The PDK used here is ASAP7 with modified .lib files: the timing, capacitance and power values were changed, while the .lef, .gds and wire RC files are unchanged. All results below are for the modified .lib, and differ from what the original PDK gives.

<file path="src/rtl/demuxnx2_pkg.sv">
// rtl/demuxnx2_pkg.sv - shared lane state encodings and mode constants for demuxnx2_stream
package demuxnx2_pkg;

    typedef enum logic [1:0] {
        EMPTY   = 2'd0,
        ONE     = 2'd1,
        FULL    = 2'd2,
        ILLEGAL = 2'd3
    } lane_state_e;

    localparam logic MODE_SEL = 1'b0;
    localparam logic MODE_ALT = 1'b1;

endpackage

</file>
<file path="src/rtl/demuxnx2_lane.sv">
// rtl/demuxnx2_lane.sv - 2-entry output lane buffer with a registered head word
module demuxnx2_lane
    import demuxnx2_pkg::*;
#(
    parameter int M = 16
) (
    input  logic         clk,
    input  logic         rst,
    input  logic         push,
    input  logic [M-1:0] push_data,
    input  logic         pop,
    output logic         full,
    output logic         valid,
    output logic [M-1:0] data
);

    lane_state_e  state_q, state_d;
    logic [M-1:0] head_q, head_d;
    logic [M-1:0] tail_q, tail_d;

    always_comb begin
        state_d = state_q;
        head_d  = head_q;
        tail_d  = tail_q;
        case (state_q)
            EMPTY: begin
                if (push) begin
                    state_d = ONE;
                    head_d  = push_data;
                end
            end
            ONE: begin
                // Simultaneous push/pop replaces the head, keeping the lane at one entry.
                if (push && pop) begin
                    head_d = push_data;
                end else if (push) begin
                    state_d = FULL;
                    tail_d  = push_data;
                end else if (pop) begin
                    state_d = EMPTY;
                end
            end
            FULL: begin
                if (pop) begin
                    state_d = ONE;
                    head_d  = tail_q;
                end
            end
            default: state_d = EMPTY;
        endcase
    end

    always_ff @(posedge clk) begin
        if (rst) begin
            state_q <= EMPTY;
            head_q  <= '0;
            tail_q  <= '0;
        end else begin
            state_q <= state_d;
            head_q  <= head_d;
            tail_q  <= tail_d;
        end
    end

    assign full  = (state_q == FULL);
    assign valid = (state_q == ONE) || (state_q == FULL);
    assign data  = head_q;

endmodule

</file>
<file path="src/rtl/demuxnx2_stream.sv">
// rtl/demuxnx2_stream.sv - registered 1-to-2 stream demultiplexer, select or alternate routing
module demuxnx2_stream
    import demuxnx2_pkg::*;
#(
    parameter int M = 16
) (
    input  logic         demuxnx2_stream_port_clk,
    input  logic         demuxnx2_stream_port_rst,
    input  logic         demuxnx2_stream_port_mode,
    input  logic [M-1:0] demuxnx2_stream_port_in_data,
    input  logic         demuxnx2_stream_port_in_sel,
    input  logic         demuxnx2_stream_port_in_valid,
    output logic         demuxnx2_stream_port_in_ready,
    output logic [M-1:0] demuxnx2_stream_port_out0_data,
    output logic         demuxnx2_stream_port_out0_valid,
    input  logic         demuxnx2_stream_port_out0_ready,
    output logic [M-1:0] demuxnx2_stream_port_out1_data,
    output logic         demuxnx2_stream_port_out1_valid,
    input  logic         demuxnx2_stream_port_out1_ready,
    output logic         demuxnx2_stream_port_ptr
);

    logic ptr_q, ptr_d;
    logic target;
    logic accept;
    logic push0, push1;
    logic pop0, pop1;
    logic full0, full1;

    // in_ready looks only at the target lane's fill level, never at downstream ready.
    always_comb begin
        target = (demuxnx2_stream_port_mode == MODE_ALT) ? ptr_q : demuxnx2_stream_port_in_sel;
        demuxnx2_stream_port_in_ready = !demuxnx2_stream_port_rst && !(target ? full1 : full0);
        accept = demuxnx2_stream_port_in_valid && demuxnx2_stream_port_in_ready;
        push0  = accept && !target;
        push1  = accept && target;
        ptr_d  = ptr_q;
        if (accept && (demuxnx2_stream_port_mode == MODE_ALT)) begin
            ptr_d = ~ptr_q;
        end
    end

    always_ff @(posedge demuxnx2_stream_port_clk) begin
        if (demuxnx2_stream_port_rst) begin
            ptr_q <= 1'b0;
        end else begin
            ptr_q <= ptr_d;
        end
    end

    assign pop0 = demuxnx2_stream_port_out0_valid && demuxnx2_stream_port_out0_ready;
    assign pop1 = demuxnx2_stream_port_out1_valid && demuxnx2_stream_port_out1_ready;
    assign demuxnx2_stream_port_ptr = ptr_q;

    demuxnx2_lane #(.M(M)) u_lane0 (
        .clk       (demuxnx2_stream_port_clk),
        .rst       (demuxnx2_stream_port_rst),
        .push      (push0),
        .push_data (demuxnx2_stream_port_in_data),
        .pop       (pop0),
        .full      (full0),
        .valid     (demuxnx2_stream_port_out0_valid),
        .data      (demuxnx2_stream_port_out0_data)
    );

    demuxnx2_lane #(.M(M)) u_lane1 (
        .clk       (demuxnx2_stream_port_clk),
        .rst       (demuxnx2_stream_port_rst),
        .push      (push1),
        .push_data (demuxnx2_stream_port_in_data),
        .pop       (pop1),
        .full      (full1),
        .valid     (demuxnx2_stream_port_out1_valid),
        .data      (demuxnx2_stream_port_out1_data)
    );

endmodule

</file>
<file path="config.mk">
export PLATFORM = asap7
export DESIGN_NAME = demuxnx2_stream
export DESIGN_NICKNAME = d
export VERILOG_FILES = /design/src/rtl/demuxnx2_pkg.sv /design/src/rtl/demuxnx2_lane.sv /design/src/rtl/demuxnx2_stream.sv
export SDC_FILE = /design/constraint.sdc
export NUM_CORES = 1
export LEC_CHECK = 0
export BUFFER_PORTS_ARGS = -buffer_cell BUFx2_ASAP7_75t_R
export CAP_MARGIN = 25
export CORE_UTILIZATION = 50
export CORNER = TC
export DETAILED_ROUTE_END_ITERATION = 6
export MAX_ROUTING_LAYER = M5
export PLACE_DENSITY = 0.74
export SYNTH_ARGS = -nofsm -noshare
export SYNTH_HDL_FRONTEND = slang
export SYNTH_HIERARCHICAL = 1
export SYNTH_MINIMUM_KEEP_SIZE = 0
export SYNTH_SLANG_ARGS = --single-unit
export TC_NLDM_LIB_FILES = /design/modified/asap7sc7p5t_AO_RVT_TT_nldm_211120.lib /design/modified/asap7sc7p5t_INVBUF_RVT_TT_nldm_220122.lib /design/modified/asap7sc7p5t_OA_RVT_TT_nldm_211120.lib /design/modified/asap7sc7p5t_SIMPLE_RVT_TT_nldm_211120.lib /design/modified/asap7sc7p5t_SEQ_RVT_TT_nldm_220123.lib
</file>
<file path="constraint.sdc">
# times in ps, capacitances in fF
create_clock -name demuxnx2_stream_port_clk -period 843 [get_ports demuxnx2_stream_port_clk]
set_clock_uncertainty 10 [all_clocks]
set_input_delay 84.3 -clock demuxnx2_stream_port_clk [delete_from_list [all_inputs] [get_ports demuxnx2_stream_port_clk]]
set_output_delay 84.3 -clock demuxnx2_stream_port_clk [all_outputs]
set_load 1 [all_outputs]
</file>
<file path="asap7_excerpts/config.mk">
# From asap7/config.mk (excerpt)
# The design's config.mk overrides what is set with ?=.
export DONT_USE_CELLS          = *x1p*_ASAP7* *xp*_ASAP7*
export DONT_USE_CELLS          += SDF* ICG*
export IO_PLACER_H             ?= M4
export IO_PLACER_V             ?= M5
export MIN_ROUTING_LAYER       ?= M2
export MIN_CLK_ROUTING_LAYER   ?= M4
export MAX_ROUTING_LAYER       ?= M7
</file>
<file path="asap7_excerpts/tech.lef">
# From asap7/lef/asap7_tech_1x_201209.lef (excerpt)
LAYER M1
  TYPE ROUTING ;
  DIRECTION VERTICAL ;
  PITCH 0.036 ;
  WIDTH 0.018 ;
END M1
LAYER M2
  TYPE ROUTING ;
  DIRECTION HORIZONTAL ;
  WIDTH 0.018 ;
  PITCH 0.045 0.036 ;
END M2
LAYER M3
  TYPE ROUTING ;
  DIRECTION VERTICAL ;
  PITCH 0.036 ;
  WIDTH 0.018 ;
END M3
LAYER M4
  TYPE ROUTING ;
  DIRECTION HORIZONTAL ;
  PITCH 0.048 ;
  WIDTH 0.024 ;
END M4
LAYER M5
  TYPE ROUTING ;
  DIRECTION VERTICAL ;
  PITCH 0.048 ;
  WIDTH 0.024 ;
END M5
LAYER M6
  TYPE ROUTING ;
  DIRECTION HORIZONTAL ;
  PITCH 0.064 ;
  WIDTH 0.032 ;
END M6
LAYER M7
  TYPE ROUTING ;
  DIRECTION VERTICAL ;
  PITCH 0.064 ;
  WIDTH 0.032 ;
  TYPE ROUTING ;
  DIRECTION VERTICAL ;
END M7
# From asap7/lef/asap7sc7p5t_28_R_1x_220121a.lef (excerpt)
SITE asap7sc7p5t
  CLASS CORE ;
  SIZE 0.054 BY 0.270 ;
END asap7sc7p5t
</file>
<file path="asap7_excerpts/setRC.tcl">
# From asap7/setRC.tcl (excerpt)
# kohm/um and fF/um, for estimates until the routed wires are extracted.
set_layer_rc -layer M2 -resistance 4.62311E-02 -capacitance 1.84542E-01
set_layer_rc -layer M3 -resistance 3.63251E-02 -capacitance 1.53955E-01
set_layer_rc -layer M4 -resistance 2.03083E-02 -capacitance 1.89434E-01
set_layer_rc -layer M5 -resistance 1.93005E-02 -capacitance 1.71593E-01
set_layer_rc -layer M6 -resistance 1.18619E-02 -capacitance 1.76146E-01
set_layer_rc -layer M7 -resistance 1.25311E-02 -capacitance 1.47030E-01
set_wire_rc -signal -resistance 3.23151E-02 -capacitance 1.73323E-01
set_wire_rc -clock -resistance 5.13971E-02 -capacitance 1.44549E-01
</file>
<file path="asap7_excerpts/modified/cells.lib">
/* Modified .lib (not the original ASAP7 values) */
/* An excerpt, not the whole library; the values are the modified ones that the flow read. It holds,
   for a selection of cell families, the type with the most instances after synthesis of run 1. Some
   cells of the worst setup path after layout of run 1 are included. Some of that path's arcs have
   their delay table, with only the index points near the path's slews and loads. Of an arc's
   conditions, only those that set its delay on the path are kept. The other tables are samples, cut
   to their first index points. All files have the units and conditions of the first. Other cells,
   attributes and tables are omitted. */
/* /design/modified/asap7sc7p5t_AO_RVT_TT_nldm_211120.lib (modified) */
library (asap7sc7p5t_AO_RVT_TT_nldm_211120) {
  delay_model : table_lookup;
  capacitive_load_unit (1,ff);
  leakage_power_unit : "1pW";
  time_unit : "1ps";
  voltage_unit : "1V";
  nom_voltage : 0.7;
  lu_table_template (delay_template_7x7_x1) {
    variable_1 : input_net_transition;
    variable_2 : total_output_net_capacitance;
  }
  cell (AO21x1_ASAP7_75t_R) {
    area : 0.08748;
    leakage_power () {
      value : 84.9331;
    }
    pin (Y) {
      direction : output;
      function : "(A1 * A2) + (B)";
    }
    pin (A1) {
      direction : input;
      capacitance : 0.66167;
    }
    pin (A2) {
      direction : input;
      capacitance : 0.678324;
    }
    pin (B) {
      direction : input;
      capacitance : 0.679177;
    }
  }
  cell (AO21x2_ASAP7_75t_R) {
    area : 0.10206;
    pin (Y) {
      direction : output;
      function : "(A1 * A2) + (B)";
      timing () {
        related_pin : "B";
        timing_sense : positive_unate;
        timing_type : combinational;
        when : "(!A1 * A2)";
        cell_rise (delay_template_7x7_x1) {
          index_1 ("5, 10, 20, 40");
          index_2 ("23.04, 46.08");
          values ( \
            "112.085, 198.291", \
            "115.572, 201.761", \
            "121.729, 207.966", \
            "131.601, 217.894" \
          );
        }
      }
    }
    pin (A1) {
      direction : input;
      capacitance : 0.662043;
    }
    pin (A2) {
      direction : input;
      capacitance : 0.680442;
    }
    pin (B) {
      direction : input;
      capacitance : 0.681211;
    }
  }
}
/* /design/modified/asap7sc7p5t_INVBUF_RVT_TT_nldm_220122.lib (modified) */
library (asap7sc7p5t_INVBUF_RVT_TT_nldm_211120) {
  lu_table_template (delay_template_7x7_x1) {
    variable_1 : input_net_transition;
    variable_2 : total_output_net_capacitance;
  }
  cell (BUFx2_ASAP7_75t_R) {
    area : 0.0729;
    leakage_power () {
      value : 124.148;
    }
    pin (Y) {
      direction : output;
      function : "A";
      timing () {
        related_pin : "A";
        timing_sense : positive_unate;
        timing_type : combinational;
        cell_rise (delay_template_7x7_x1) {
          index_1 ("5, 10, 20");
          index_2 ("1.44, 2.88, 5.76");
          values ( \
            "29.4793, 35.2509, 45.6514", \
            "32.5737, 38.2241, 48.8151", \
            "38.1972, 43.8858, 54.2404" \
          );
        }
      }
    }
    pin (A) {
      direction : input;
      capacitance : 0.534279;
    }
  }
  cell (INVx1_ASAP7_75t_R) {
    area : 0.04374;
    leakage_power () {
      value : 32.23;
    }
    pin (Y) {
      direction : output;
      function : "!A";
      timing () {
        related_pin : "A";
        timing_sense : negative_unate;
        timing_type : combinational;
        cell_fall (delay_template_7x7_x1) {
          index_1 ("40, 80, 160, 320");
          index_2 ("1.44, 2.88, 5.76");
          values ( \
            "21.2089, 29.254, 41.7083", \
            "28.2243, 39.504, 56.0996", \
            "37.1743, 52.7949, 75.8367", \
            "48.1937, 69.7163, 101.541" \
          );
        }
      }
    }
    pin (A) {
      direction : input;
      capacitance : 0.570334;
    }
  }
}
/* /design/modified/asap7sc7p5t_OA_RVT_TT_nldm_211120.lib (modified) */
library (asap7sc7p5t_OA_RVT_TT_nldm_211120) {
  lu_table_template (delay_template_7x7_x1) {
    variable_1 : input_net_transition;
    variable_2 : total_output_net_capacitance;
  }
  power_lut_template (power_template_7x7_x1) {
    variable_1 : input_transition_time;
    variable_2 : total_output_net_capacitance;
  }
  cell (OA211x2_ASAP7_75t_R) {
    area : 0.11664;
    leakage_power () {
      value : 123.588;
    }
    pin (Y) {
      direction : output;
      function : "(A1 * B * C) + (A2 * B * C)";
      timing () {
        related_pin : "B";
        timing_sense : positive_unate;
        timing_type : combinational;
        when : "(A1 * !A2 * C)";
        cell_rise (delay_template_7x7_x1) {
          index_1 ("40, 80, 160, 320");
          index_2 ("1.44, 2.88");
          values ( \
            "41.6247, 46.4199", \
            "49.4732, 54.5114", \
            "60.4615, 65.7268", \
            "72.7464, 78.6215" \
          );
        }
      }
      internal_power () {
        related_pin : "C";
        when : "(!A1 * A2 * B)";
        rise_power (power_template_7x7_x1) {
          index_1 ("5, 10");
          index_2 ("1.44, 2.88");
          values ( \
            "0.27915, 0.288319", \
            "0.276226, 0.285602" \
          );
        }
      }
    }
    pin (A1) {
      direction : input;
      capacitance : 0.571068;
    }
    pin (A2) {
      direction : input;
      capacitance : 0.604782;
    }
    pin (B) {
      direction : input;
      capacitance : 0.46076;
    }
    pin (C) {
      direction : input;
      capacitance : 0.473211;
    }
  }
  cell (OA21x2_ASAP7_75t_R) {
    area : 0.10206;
    pin (Y) {
      direction : output;
      function : "(A1 * B) + (A2 * B)";
      timing () {
        related_pin : "A2";
        timing_sense : positive_unate;
        timing_type : combinational;
        cell_rise (delay_template_7x7_x1) {
          index_1 ("20, 40");
          index_2 ("1.44, 2.88");
          values ( \
            "29.5962, 33.9709", \
            "35.9403, 40.375" \
          );
        }
      }
    }
    pin (A1) {
      direction : input;
      capacitance : 0.64898;
    }
    pin (A2) {
      direction : input;
      capacitance : 0.684322;
    }
    pin (B) {
      direction : input;
      capacitance : 0.670005;
    }
  }
}
/* /design/modified/asap7sc7p5t_SIMPLE_RVT_TT_nldm_211120.lib (modified) */
library (asap7sc7p5t_SIMPLE_RVT_TT_nldm_211120) {
  lu_table_template (delay_template_7x7_x1) {
    variable_1 : input_net_transition;
    variable_2 : total_output_net_capacitance;
  }
  power_lut_template (power_template_7x7_x1) {
    variable_1 : input_transition_time;
    variable_2 : total_output_net_capacitance;
  }
  cell (AND2x2_ASAP7_75t_R) {
    area : 0.08748;
    leakage_power () {
      value : 65.9058;
    }
    pin (Y) {
      direction : output;
      function : "(A * B)";
    }
    pin (A) {
      direction : input;
      capacitance : 0.599324;
    }
    pin (B) {
      direction : input;
      capacitance : 0.652639;
    }
  }
  cell (AND4x1_ASAP7_75t_R) {
    area : 0.10206;
    pin (Y) {
      direction : output;
      function : "(A * B * C * D)";
      timing () {
        related_pin : "A";
        timing_sense : positive_unate;
        timing_type : combinational;
        cell_rise (delay_template_7x7_x1) {
          index_1 ("20, 40");
          index_2 ("2.88, 5.76");
          values ( \
            "65.2233, 84.599", \
            "73.509, 92.9716" \
          );
        }
      }
    }
    pin (A) {
      direction : input;
      capacitance : 0.737329;
    }
    pin (B) {
      direction : input;
      capacitance : 0.685126;
    }
    pin (C) {
      direction : input;
      capacitance : 0.681137;
    }
    pin (D) {
      direction : input;
      capacitance : 0.704046;
    }
  }
  cell (NAND2x1_ASAP7_75t_R) {
    area : 0.08748;
    leakage_power () {
      value : 48.3548;
    }
    pin (Y) {
      direction : output;
      function : "(!A) + (!B)";
      timing () {
        related_pin : "A";
        timing_sense : negative_unate;
        timing_type : combinational;
        cell_rise (delay_template_7x7_x1) {
          index_1 ("20, 40");
          index_2 ("11.52, 23.04");
          values ( \
            "70.6606, 125.105", \
            "79.5559, 134.334" \
          );
        }
      }
      internal_power () {
        related_pin : "B";
        rise_power (power_template_7x7_x1) {
          index_1 ("5, 10");
          index_2 ("0.72, 1.44, 2.88");
          values ( \
            "0.255941, 0.266123, 0.274369", \
            "0.245872, 0.253849, 0.263076" \
          );
        }
      }
    }
    pin (A) {
      direction : input;
      capacitance : 0.861459;
    }
    pin (B) {
      direction : input;
      capacitance : 0.861588;
    }
  }
  cell (NOR2x1_ASAP7_75t_R) {
    area : 0.08748;
    leakage_power () {
      value : 77.139;
    }
    pin (Y) {
      direction : output;
      function : "(!A * !B)";
      timing () {
        related_pin : "A";
        timing_sense : negative_unate;
        timing_type : combinational;
        cell_rise (delay_template_7x7_x1) {
          index_1 ("5, 10, 20");
          index_2 ("0.72, 1.44");
          values ( \
            "12.2499, 15.953", \
            "14.2345, 17.9669", \
            "17.3855, 21.5386" \
          );
        }
      }
    }
    pin (A) {
      direction : input;
      capacitance : 1.1015;
    }
    pin (B) {
      direction : input;
      capacitance : 1.1189;
    }
  }
  cell (OR3x1_ASAP7_75t_R) {
    area : 0.08748;
    leakage_power () {
      value : 52.3568;
    }
    pin (Y) {
      direction : output;
      function : "(A) + (B) + (C)";
      timing () {
        related_pin : "A";
        timing_sense : positive_unate;
        timing_type : combinational;
        cell_rise (delay_template_7x7_x1) {
          index_1 ("5, 10, 20");
          index_2 ("0.72, 1.44");
          values ( \
            "21.2875, 26.184", \
            "23.9686, 28.8558", \
            "28.5686, 33.4677" \
          );
        }
      }
    }
    pin (A) {
      direction : input;
      capacitance : 0.745301;
    }
    pin (B) {
      direction : input;
      capacitance : 0.696858;
    }
    pin (C) {
      direction : input;
      capacitance : 0.697218;
    }
  }
  cell (XOR2x2_ASAP7_75t_R) {
    area : 0.16038;
    leakage_power () {
      value : 126.826;
    }
    pin (Y) {
      direction : output;
      function : "(A * !B) + (!A * B)";
      timing () {
        related_pin : "A";
        timing_sense : positive_unate;
        timing_type : combinational;
        when : "!B";
        cell_rise (delay_template_7x7_x1) {
          index_1 ("5, 10");
          index_2 ("1.44, 2.88, 5.76");
          values ( \
            "25.0851, 29.3394, 36.6306", \
            "26.3987, 30.6501, 37.9412" \
          );
        }
      }
    }
    pin (A) {
      direction : input;
      capacitance : 0.884004;
    }
    pin (B) {
      direction : input;
      capacitance : 0.93315;
    }
  }
}
/* /design/modified/asap7sc7p5t_SEQ_RVT_TT_nldm_220123.lib (modified) */
library (asap7sc7p5t_SEQ_RVT_TT_nldm_220123) {
  lu_table_template (delay_template_7x7) {
    variable_1 : input_net_transition;
    variable_2 : total_output_net_capacitance;
  }
  power_lut_template (passive_power_template_7x1) {
    variable_1 : input_transition_time;
  }
  cell (DFFHQNx1_ASAP7_75t_R) {
    area : 0.2916;
    leakage_power () {
      value : 225.142;
    }
    pin (QN) {
      direction : output;
      function : "IQN";
      timing () {
        related_pin : "CLK";
        timing_sense : non_unate;
        timing_type : rising_edge;
        cell_rise (delay_template_7x7) {
          index_1 ("40, 80");
          index_2 ("1.44, 2.88, 5.76, 11.52");
          values ( \
            "94.4716, 106.545, 126.765, 162.71", \
            "105.762, 117.843, 138.07, 174.007" \
          );
        }
      }
    }
    pin (CLK) {
      direction : input;
      capacitance : 0.512715;
      internal_power () {
        when : "(!D * !QN)";
        fall_power (passive_power_template_7x1) {
          index_1 ("5, 10");
          values ( \
            "0.568099, 0.564701" \
          );
        }
      }
    }
    pin (D) {
      direction : input;
      capacitance : 0.603528;
    }
    ff (IQN,IQNN) {
      clocked_on : "CLK";
      next_state : "!D";
    }
  }
}
</file>
# results with the modified .lib
* Yosys cells after proc, flatten, opt, wreduce, memory -nomap -nowiden
Cells that the tools add are included. W data, S select, Z words.
Storage, ports and cells: output and inout port bits 36, flip-flop bits (word level) 69, bits of input ports 23, word-level logic and storage cells 70
Cells by class: muxes and demuxes 22, reductions and logical operators 24, bitwise logic cells 3, equal/unequal tests 14
Operators by type and width (number):
- $mux W16 | 6
- $pmux W16 S3 | 2
- $mux W2 | 10
- $reduce_and A4 Y1 | 4
- $ne A2 B1 Y1 const B | 6
- $pmux W2 S3 | 2
- $logic_and A1 B1 Y1 | 9
- $ne A3 B1 Y1 const B | 2
- $reduce_and A3 Y1 | 2
- $reduce_bool A3 Y1 | 2
- $eq A2 B1 Y1 const B | 2
- $eq A2 B2 Y1 const B | 2
- $logic_not A2 Y1 | 2
- $ne A2 B2 Y1 const B | 2
- $logic_not A1 Y1 | 3
- $not A1 Y1 | 3
- $logic_or A1 B1 Y1 | 2
- $mux W1 | 2

* Logic depth before layout (Yosys ltp)
Gate-level depths: netlist of run 1.
word-level depth 9, mapped depth 12, mapped depth without buffers 9

* By module
The synthesis of run 1 kept the hierarchy.
Modules (own cells, without submodules):
- demuxnx2_lane | area each 23.751 µm², seq. area each 9.914 µm², cells each 196, instances 2
- demuxnx2_stream | area each 1.997 µm², seq. area each 0.292 µm², cells each 19, instances 1

* Worst setup path after synthesis of run 1
OpenSTA, ideal clock, no wires.
kind register -> register, from reg u_lane1.state_q[0], to reg u_lane1.tail_q[0], stages on the path, launching flop included 12, slack 166.5 ps, setup time 31.4 ps, buffers on the path 3, data required time 801.6 ps, clock period less this slack 676.5 ps, data arrival time 635.1 ps, path through DFFHQNx1 -> BUFx2 -> NAND2x1 -> BUFx2 -> INVx1 -> INVx1 -> AND4x1 -> NAND2x1 -> OR3x1 -> BUFx2 -> NAND2x1 -> OA211x2
Between the ends: cells in the longest elaborated chain, start to end 9, elaborated cells between the ends (all ways) 12, classes of those cells eq/ne (2); mux (1); bitwise (1); reduce/logical (8)
RTL lines:
- start, declared | line demuxnx2_lane.sv:17 | lane_state_e state_q, state_d;
- start signal, assigned | line demuxnx2_lane.sv:59 | state_q <= state_d;
- $eq A2 B2 Y1 * | line demuxnx2_lane.sv:65 | assign full = (state_q == FULL);
- named net full1 | line demuxnx2_stream.sv:28 | logic full0, full1;
- $mux W1 * | line demuxnx2_stream.sv:33 | demuxnx2_stream_port_in_ready = !demuxnx2_stream_port_rst && !(target ? full1 : full0);
- $logic_not A1 Y1 * | line demuxnx2_stream.sv:33
- $logic_and A1 B1 Y1 * | line demuxnx2_stream.sv:33
- $logic_and A1 B1 Y1 * | line demuxnx2_stream.sv:34 | accept = demuxnx2_stream_port_in_valid && demuxnx2_stream_port_in_ready;
- $logic_and A1 B1 Y1 * | line demuxnx2_stream.sv:36 | push1 = accept && target;
- named net push1 | line demuxnx2_stream.sv:26 | logic push0, push1;
- $logic_and A1 B1 Y1 | line demuxnx2_lane.sv:34 | if (push && pop) begin
- $not A1 Y1 (no line)
- $reduce_and A3 Y1 (no line) *
- end signal, assigned | line demuxnx2_lane.sv:61 | tail_q <= tail_d;
- end, declared | line demuxnx2_lane.sv:19 | logic [M-1:0] tail_q, tail_d;
Mark *: on every way through the listed nets, which the timed path passes. The rest lies on a longest branch. A chain may end at the register's enable or synchronous reset.

* Worst setup path in the final report of run 1
from reg u_lane1.state_q[1], to reg u_lane1.head_q[13], in the netlist u_lane1/data[13]
Between the ends: cells in the longest elaborated chain, start to end 9, elaborated cells between the ends (all ways) 17, classes of those cells eq/ne (5); mux (2); reduce/logical (10)
RTL lines:
- $eq A2 B2 Y1 * | line demuxnx2_lane.sv:65
- named net full1 | line demuxnx2_stream.sv:28
- $mux W1 * | line demuxnx2_stream.sv:33
- $logic_not A1 Y1 * | line demuxnx2_stream.sv:33
- $logic_and A1 B1 Y1 * | line demuxnx2_stream.sv:33
- $logic_and A1 B1 Y1 * | line demuxnx2_stream.sv:34
- $logic_and A1 B1 Y1 * | line demuxnx2_stream.sv:36
- named net push1 | line demuxnx2_stream.sv:26
- $logic_and A1 B1 Y1 | line demuxnx2_lane.sv:34
- $ne A2 B1 Y1 (no line)
- $reduce_and A4 Y1 (no line) *
- end signal, assigned | line demuxnx2_lane.sv:56 | head_q <= '0;
- end signal, assigned | line demuxnx2_lane.sv:60 | head_q <= head_d;
- end, declared | line demuxnx2_lane.sv:18 | logic [M-1:0] head_q, head_d;
Marks and branches as above.

* Cells and area after synthesis of run 1, for the excerpt's cell types
Cells by type:
- INVx1 | number 76, area of all instances 3.324 µm²
- DFFHQNx1 | number 69, area of all instances 20.120 µm²
- OA211x2 | number 67, area of all instances 7.815 µm²
- NAND2x1 | number 40, area of all instances 3.499 µm²
- OA21x2 | number 36, area of all instances 3.674 µm²
- AO21x1 | number 36, area of all instances 3.149 µm²
- NOR2x1 | number 35, area of all instances 3.062 µm²
- BUFx2 | number 20, area of all instances 1.458 µm²
- AND2x2 | number 4, area of all instances 0.350 µm²
- OR3x1 | number 4, area of all instances 0.350 µm²
- AND4x1 | number 3, area of all instances 0.306 µm²
- XOR2x2 | number 2, area of all instances 0.321 µm²
- AO21x2 | number 2, area of all instances 0.204 µm²
- other types (8) | number 17, area of all instances 1.866 µm²
- total | number 411, area of all instances 49.499 µm²

* Worst setup path after layout of run 1, arc by arc
With extracted wires. A load is pins plus wire; the timer also models wire resistance, so a delay can differ from the table's value at that load.
Start of the path: kind register -> register, launch clock arrival 121.0 ps
Arcs:
- DFFHQNx1 | arc CLK -> QN, edges rise -> rise, input wire delay 0.0 ps, slew at the input 70.8 ps, fanout 4, output load 3.07 fF, arc delay 116.5 ps, output arrival 237.5 ps
- INVx1 | arc A -> Y, edges rise -> fall, input wire delay 0.2 ps, slew at the input 59.5 ps, fanout 2, output load 1.62 fF, arc delay 25.8 ps, output arrival 263.4 ps
- NAND2x1 | arc A -> Y, edges fall -> rise, input wire delay 0.1 ps, slew at the input 29.2 ps, fanout 18, output load 13.95 fF, arc delay 84.2 ps, output arrival 347.7 ps
- INVx1 | arc A -> Y, edges rise -> fall, input wire delay 1.5 ps, slew at the input 164.0 ps, fanout 2, output load 1.69 fF, arc delay 40.2 ps, output arrival 389.3 ps
- INVx1 | arc A -> Y, edges fall -> rise, input wire delay 0.1 ps, slew at the input 50.1 ps, fanout 2, output load 1.69 fF, arc delay 28.5 ps, output arrival 417.9 ps
- AND4x1 | arc A -> Y, edges rise -> rise, input wire delay 0.2 ps, slew at the input 33.1 ps, fanout 4, output load 3.26 fF, arc delay 73.1 ps, output arrival 491.1 ps
- OA211x2 | arc B -> Y, edges rise -> rise, input wire delay 0.2 ps, slew at the input 59.2 ps, fanout 1, output load 1.03 fF, arc delay 44.0 ps, output arrival 535.3 ps
- AO21x2 | arc B -> Y, edges rise -> rise, input wire delay 0.2 ps, slew at the input 17.3 ps, fanout 32, output load 29.65 fF, arc delay 137.2 ps, output arrival 672.6 ps
- OA211x2 | arc B -> Y, edges rise -> rise, input wire delay 11.9 ps, slew at the input 276.3 ps, fanout 1, output load 0.82 fF, arc delay 66.9 ps, output arrival 751.4 ps
- OA21x2 | arc A2 -> Y, edges rise -> rise, input wire delay 0.1 ps, slew at the input 21.3 ps, fanout 1, output load 0.83 fF, arc delay 28.2 ps, output arrival 779.6 ps
End of the path: data arrival time 779.7 ps, data required time 929.1 ps, slack 149.4 ps

# results with the modified .lib
==> results of run 1 <==
worst reg2reg max path, delay by kind of cell (launching register included):
kind | cells | stage delay, ps
and+or+nand+nor | 2 | 158
AOI/OAI and AO/OA | 4 | 288
buffers and inverters | 3 | 96
DFF | 1 | 117
report_power, final:
part           switching, W   total, W  internal, W
Sequential       0.00000205   0.000102    0.0000996
Combinational     0.0000139  0.0000328    0.0000188
Clock             0.0000394  0.0000616    0.0000222
path summary, 6_finish.rpt:
check	to	start	slack, ps
setup / recovery	u_lane1/data[13]	u_lane1/state_q[1]	149
hold / removal	u_lane1/state_q[1]	demuxnx2_stream_port_rst	17
setup reg to reg	u_lane1/data[13]	u_lane1/state_q[1]	149
hold reg to reg	u_lane0/data[8]	u_lane0/data[8]	102
logic make-up (layout without fill, tap and decap cells):
family / after synthesis / count (layout)
flops: 69 / 69
compound gates: 145 / 145
buf+inv: 107 / 174
simple gates: 88 / 88
xor+xnor: 2 / 2
registers in the layout (all words and copies together), names as in the netlist:
name	flops
demuxnx2_stream_port_ptr	1
u_lane0/data	16
u_lane0/state_q	2
u_lane0/tail_q	16
u_lane1/data	16
u_lane1/state_q	2
u_lane1/tail_q	16
layer usage:
metal  track usage (%)  vias up  routed length, um
M1                   -     1479                  -
M2                18.3     1902                371
M3                17.0      157                470
M4                2.96       34                 61
M5                2.11        0                 28
M6                   -        0                  0
M7                   -        -                  0
per-stage QoR:
| step | hold slack [ps] | utilization [%] | std cells | power (W) |
|---|---|---|---|---|
| floorplan | 69.4 | - | 411 | 0.000130 |
| global placement | 103 | 56.1 | 517 | 0.000137 |
| detailed placement | 102 | 56.1 | 517 | 0.000137 |
| CTS | 14.9 | 58.7 | 550 | 0.000197 |
| global route | 8.52 | 58.7 | 550 | 0.000202 |
| finish | 17.1 | 58.7 | 550 | 0.000196 |
layout by cell type, fill, tap and decap left out, drive strengths merged:
cell type / instances
OR3: 4
OAI21: 1
AOI211: 1
INV: 84
AND2: 4
OA21: 36
OA211: 67
AND5: 1
AO21: 38
AND4: 3
XOR2: 2
NOR2: 35
AOI21: 2
BUF: 90
DFFHQN: 69
NAND2: 41
Yosys cell counts, drive strengths merged, types with 3 or more instances:
master	count
OA211	67
AND2	4
OR3	4
NOR2	35
NAND2	41
INV	77
DFFHQN	69
AND4	3
AO21	38
OA21	36
BUF	30
layout make-up:
class,count,area (um^2)
Clock inverter,7,0.598
Inverter,77,3.41
Sequential cell,69,20.1
Multi-Input combinational cell,235,23.5
Tap cell,72,2.10
Fill cell,564,39.7
Timing Repair Buffer,81,5.99
Clock buffer,9,0.656
==> impl_metrics.yaml, run 1 <==
outcome:
  status: "finished clean"
floorplanning:
  die-area_um2: 143
  io_pins: 59
  die_x_um: 11.9
  num_rows: 36
  die_y_um: 11.9
  core-area_um2: 96.1
  initial_core_util_pct: 51.5
final_layout:
  antennaDiodeCount: 0
  final_area_um2: 56.4
  areaGrowthSynthToFinish_pct: 13.9
  drive_above_1_share_pct: 43.9
  final_nets: 496
clock_network:
  cts_buffers: 9
  path_clk_slew_ps: 71
  clock_latency_ps: 121
  cts_buffer_depth: 2
  cts-root-buf: "BUFx2"
  hold_buffers: 17
  cts.sinks: 69
  cts_setup_buffers: 0
  htree_levels: 3
  tritoncts: "built"
  ctsResizeCount: 0
logic_synthesis:
  synth_seq_cells: 69
  syn_area_um2: 49.5
  synth_cells: 411
  synthArstFlopShare_pct: 0
  synth-adder-area-share_pct: 0
  yosysTopAreaCellShare_pct: 40.6
  synth_area_leaders: "DFFHQNx1 41%, OA211x2 16%, OA21x2 7.4%"
  ys.flop_type: "DFFHQNx1"
  synth_top_area_cell: "DFFHQNx1"
  synth_compound_area_share_pct: 31.0
  synth_xor_area_share_pct: 0.648
  yosys.area_share.simple_pct: 15.8
  ys_seq_area_share_pct: 40.6
  synth_area_per_cell_um2: 0.120
  yosys_warnings: 34
  ys_types: 21
  synth_fp_nets: 434
  synth_comb_area_leader: "compound AO/OA/AOI/OAI gates"
routing:
  drt_pass1_iterations: 4
  drt_wl_total_um: 931
  drt_iter0_markers: 106
  ant_nets: 0
  wl_per_cell_um: 1.69
  vias_per_cell: 6.49
  drcViolationCount: 0
  vias: 3572
setup_path:
  start_kind: "flop"
  endpoint_kind: "flop"
  crit_type: "reg -> reg"
  ff2ff_path_depth: 9
  crit_cells: 9
  worst-path-max-fanout: 32
  cpPeakStageDelay_ps: 137
  path_cells: "INVx1 > NAND2x1 > INVx1 > INVx1 > AND4x1 > OA211x2 > AO21x2 > OA211x2 > OA21x2"
  path_common_cell: "INVx1"
  cpLargestDelayFamily: "compound AO/OA/AOI/OAI gates"
  worst_ep_arrival_time_ps: 780
  timing.critical_path.buf_inv: 3
  slowest_stage: "AO21x2"
  worstPathRequired_ps: 929
sta:
  clock.fmax_ghz: 1.44
  period_needed_ps: 694
  hold_violations: 0
  tns_ps: 0
  slew_viol_final: 0
  relSlewSlack_pct: 13.3
  fin_ws_ps: 149
  rsz0062_at_grt: "false"
  finalSetupViolations: 0
  finalCritPeriodShare_pct: 82.3
  worstMarginPinSlew_ps: 277
global_route:
  grt-ovfl-total: 0
  grt_pass1_wl_um: 1520
  grt_max_degree: 34
  grt_pass1_vias: 3435
  grt_use_total_pct: 10.8
place:
  dp_hpwl_um: 621
  portBuffers: 58
  place_area_um2: 53.9
  preCtsSetupSlack_ps: 175
  routabilityCongestion: 0.535
power_and_ir_drop:
  p_per_area_nw_per_um2: 3480
  leakage_nw: 45.1
  vdd_drop_max_v: 0.00108
run:
  drv_cap: 0
hold_path:
  hold_path_depth: 3
  hold_class: "in -> reg"
(Power assumes the default switching activity.)
==> run 2: changes to the inputs <==
ABC_AREA = 1   (was not set)
PLACE_DENSITY = 0.72   (was 0.74)
clock period = 660 ps   (was 843 ps; I/O delays follow)
# results with the modified .lib
==> impl_metrics.yaml, run 2 <==
setup_path:
  rr_endpoint: "u_lane0/data[4]"
  path_cells: "BUFx3 > NAND2x1 > NAND2x1 > NAND2x1 > INVx1 > INVx1 > NAND2x2 > NAND2x2 > NAND2x2 > NAND2x1 > INVx2 > NOR2x2"
  worst_ep_arrival_time_ps: 687
  endpoint: "u_lane0/data[4]"
  setup.reg_to_reg.worst_slack_ps: 55
  worstReg2RegStart: "u_lane0/state_q[1]"
  start_kind: "flop"
  cpPeakStageDelay_ps: 108
  crit_type: "reg -> reg"
  worst-path-max-fanout: 32
  path_common_cell: "NAND2x1"
  critPathLaunch: "u_lane0/state_q[1]"
  endpoint_kind: "flop"
  worstPathRequired_ps: 742
  ff2ff_path_depth: 12
  slowest_stage: "DFFHQNx2"
logic_synthesis:
  ys_seq_area_share_pct: 28.1
  synth_area_leaders: "DFFHQNx1 28%, OAI21x1 17%, NAND2x1 13%"
  yosysTopAreaCellShare_pct: 28.1
  ys_types: 20
  netlist_top_cells_count: "159 x INVx1, 107 x NAND2x1, 104 x OAI21x1"
  synth.most_common_cell: "INVx1"
  ys.flop_type: "DFFHQNx1"
  yosys_warnings: 34
  synth_cells: 623
  synth_top_area_cell: "DFFHQNx1"
  synthArstFlopShare_pct: 0
  synth_area_per_cell_um2: 0.115
  synth_fp_nets: 646
  synth_seq_cells: 69
  syn_area_um2: 71.6
sta:
  slew_viol_final: 0
  tns_ps: 0
  finalSetupViolations: 0
  clock.fmax_ghz: 1.65
  rsz0062_at_grt: "false"
  worstMarginPinSlew_ps: 213
  period_needed_ps: 605
  hold_violations: 0
  finalCritPeriodShare_pct: 91.7
  relSlewSlack_pct: 33.4
floorplanning:
  initial_core_util_pct: 50.5
  core-area_um2: 142
  die_x_um: 14.0
  io_pins: 59
  die_y_um: 14.0
  num_rows: 44
  die-area_um2: 195
routing:
  wl_per_cell_um: 1.41
  drt_pass1_iterations: 3
  drt_wl_total_um: 1100
  wl_m4_um: 40
  vias_per_cell: 5.57
  m3WireLength_um: 567
  wl_m2_um: 445
  drcViolationCount: 0
  drt_iter0_markers: 59
  ant_nets: 0
  vias: 4344
final_layout:
  areaGrowthSynthToFinish_pct: 8.15
  final_nets: 711
  layout_common_cells: "157 x INVx1, 107 x NAND2x1, 104 x OAI21x1, 79 x BUFx2, 65 x DFFHQNx1"
  fin_cells: 780
  final_common_cell: "INVx1"
  drive_above_1_share_pct: 26.4
  antennaDiodeCount: 0
clock_network:
  cts_buffer_depth: 2
  ctsResizeCount: 0
  cts-root-buf: "BUFx4"
  cts.sinks: 69
  path_clk_slew_ps: 40
  tritoncts: "built"
  cts_buffers: 9
  htree_levels: 3
  clock_latency_ps: 116
global_route:
  grt_use_total_pct: 9.73
  grt_pass1_wl_um: 1900
  grt-ovfl-total: 0
  grt_pass1_vias: 4512
  grt_max_degree: 33
place:
  dp_hpwl_um: 832
  portBuffers: 58
  routabilityCongestion: 0.542
  placed_cells: 747
power_and_ir_drop:
  p_per_area_nw_per_um2: 3790
  leakage_nw: 51.5
  vdd_drop_max_v: 0.00103
outcome:
  status: "finished clean"
run:
  drv_cap: 0
hold_path:
  hold_class: "in -> reg"
## run 2: where the power goes
group	leakage (nW)	internal [W]	switching (W)	total, W
logic	34.9	0.0000297	0.0000399	0.0000697
clock network	1.38	0.0000481	0.0000445	0.0000926
registers	15.1	0.000129	0.00000222	0.000131
## run 2: worst max-delay path, delay by kind of cell, from the launching register on
kind          cells  cell delay, ps
simple gates      8             278
flops             1             108
buf+inv           4             174
## run 2: worst min path at each step
stage	startpoint	to	slack (ps)	depth (start not counted)
3_3_place_gp	u_lane1/tail_q[1]	u_lane1/tail_q[1]	90	3
5_1_grt	demuxnx2_stream_port_in_data[10]	u_lane1/tail_q[10]	12	4
4_1_cts	demuxnx2_stream_port_in_valid	demuxnx2_stream_port_ptr	1	5
3_5_place_dp	u_lane0/tail_q[1]	u_lane0/tail_q[1]	90	3
2_1_floorplan	demuxnx2_stream_port_in_data[0]	u_lane0/tail_q[0]	65	2
6_report	demuxnx2_stream_port_in_data[10]	u_lane1/tail_q[10]	19	4
## run 2: cell type report
type                    instances  area (um^2)
well taps                      88         2.57
multi-input cells             335         38.0
inverters                     189         8.97
clock inverters                 2        0.146
clock buffers                  13         1.25
flip-flops and latches         69         20.2
repair buffers                 84         6.36
fillers                       798         64.3
## run 2: metal layers
layer | GRT usage [%] | vias up | share of wire (%)
M5 | 2.99 | 0 | 3.9
M4 | 1.76 | 50 | 3.6
M1 | - | 1923 | -
M6 | - | 0 | 0
M7 | - | - | 0
M3 | 15.8 | 102 | 52
M2 | 15.7 | 2269 | 41
## run 2: logic make-up after synthesis
logic type | count (synthesis) | synth area share (%)
buf+inv | 219 | 18.9
compound gates | 105 | 17.2
flops | 69 | 28.1
xor+xnor | 2 | 0.448
simple gates | 228 | 35.3
## run 2: per-stage QoR
step	total power, W	util [%]	hold slack (ps)	setup slack, ps	cell area (um^2)
detailed placement	0.000205	52.7	89.8	66.0	74.7
floorplan	0.000194	-	65.0	49.2	71.6
CTS	0.000296	54.6	1.21	55.4	77.4
finish	0.000293	54.6	19.4	54.9	77.4
global route	0.000303	54.6	12.4	27.4	77.4
global placement	0.000204	52.7	89.8	78.5	74.7
## run 2: repair_timing
action,in CTS,in global routing
hold endpoints to repair,33,1
hold buffers,17,1
setup buffers,0,0
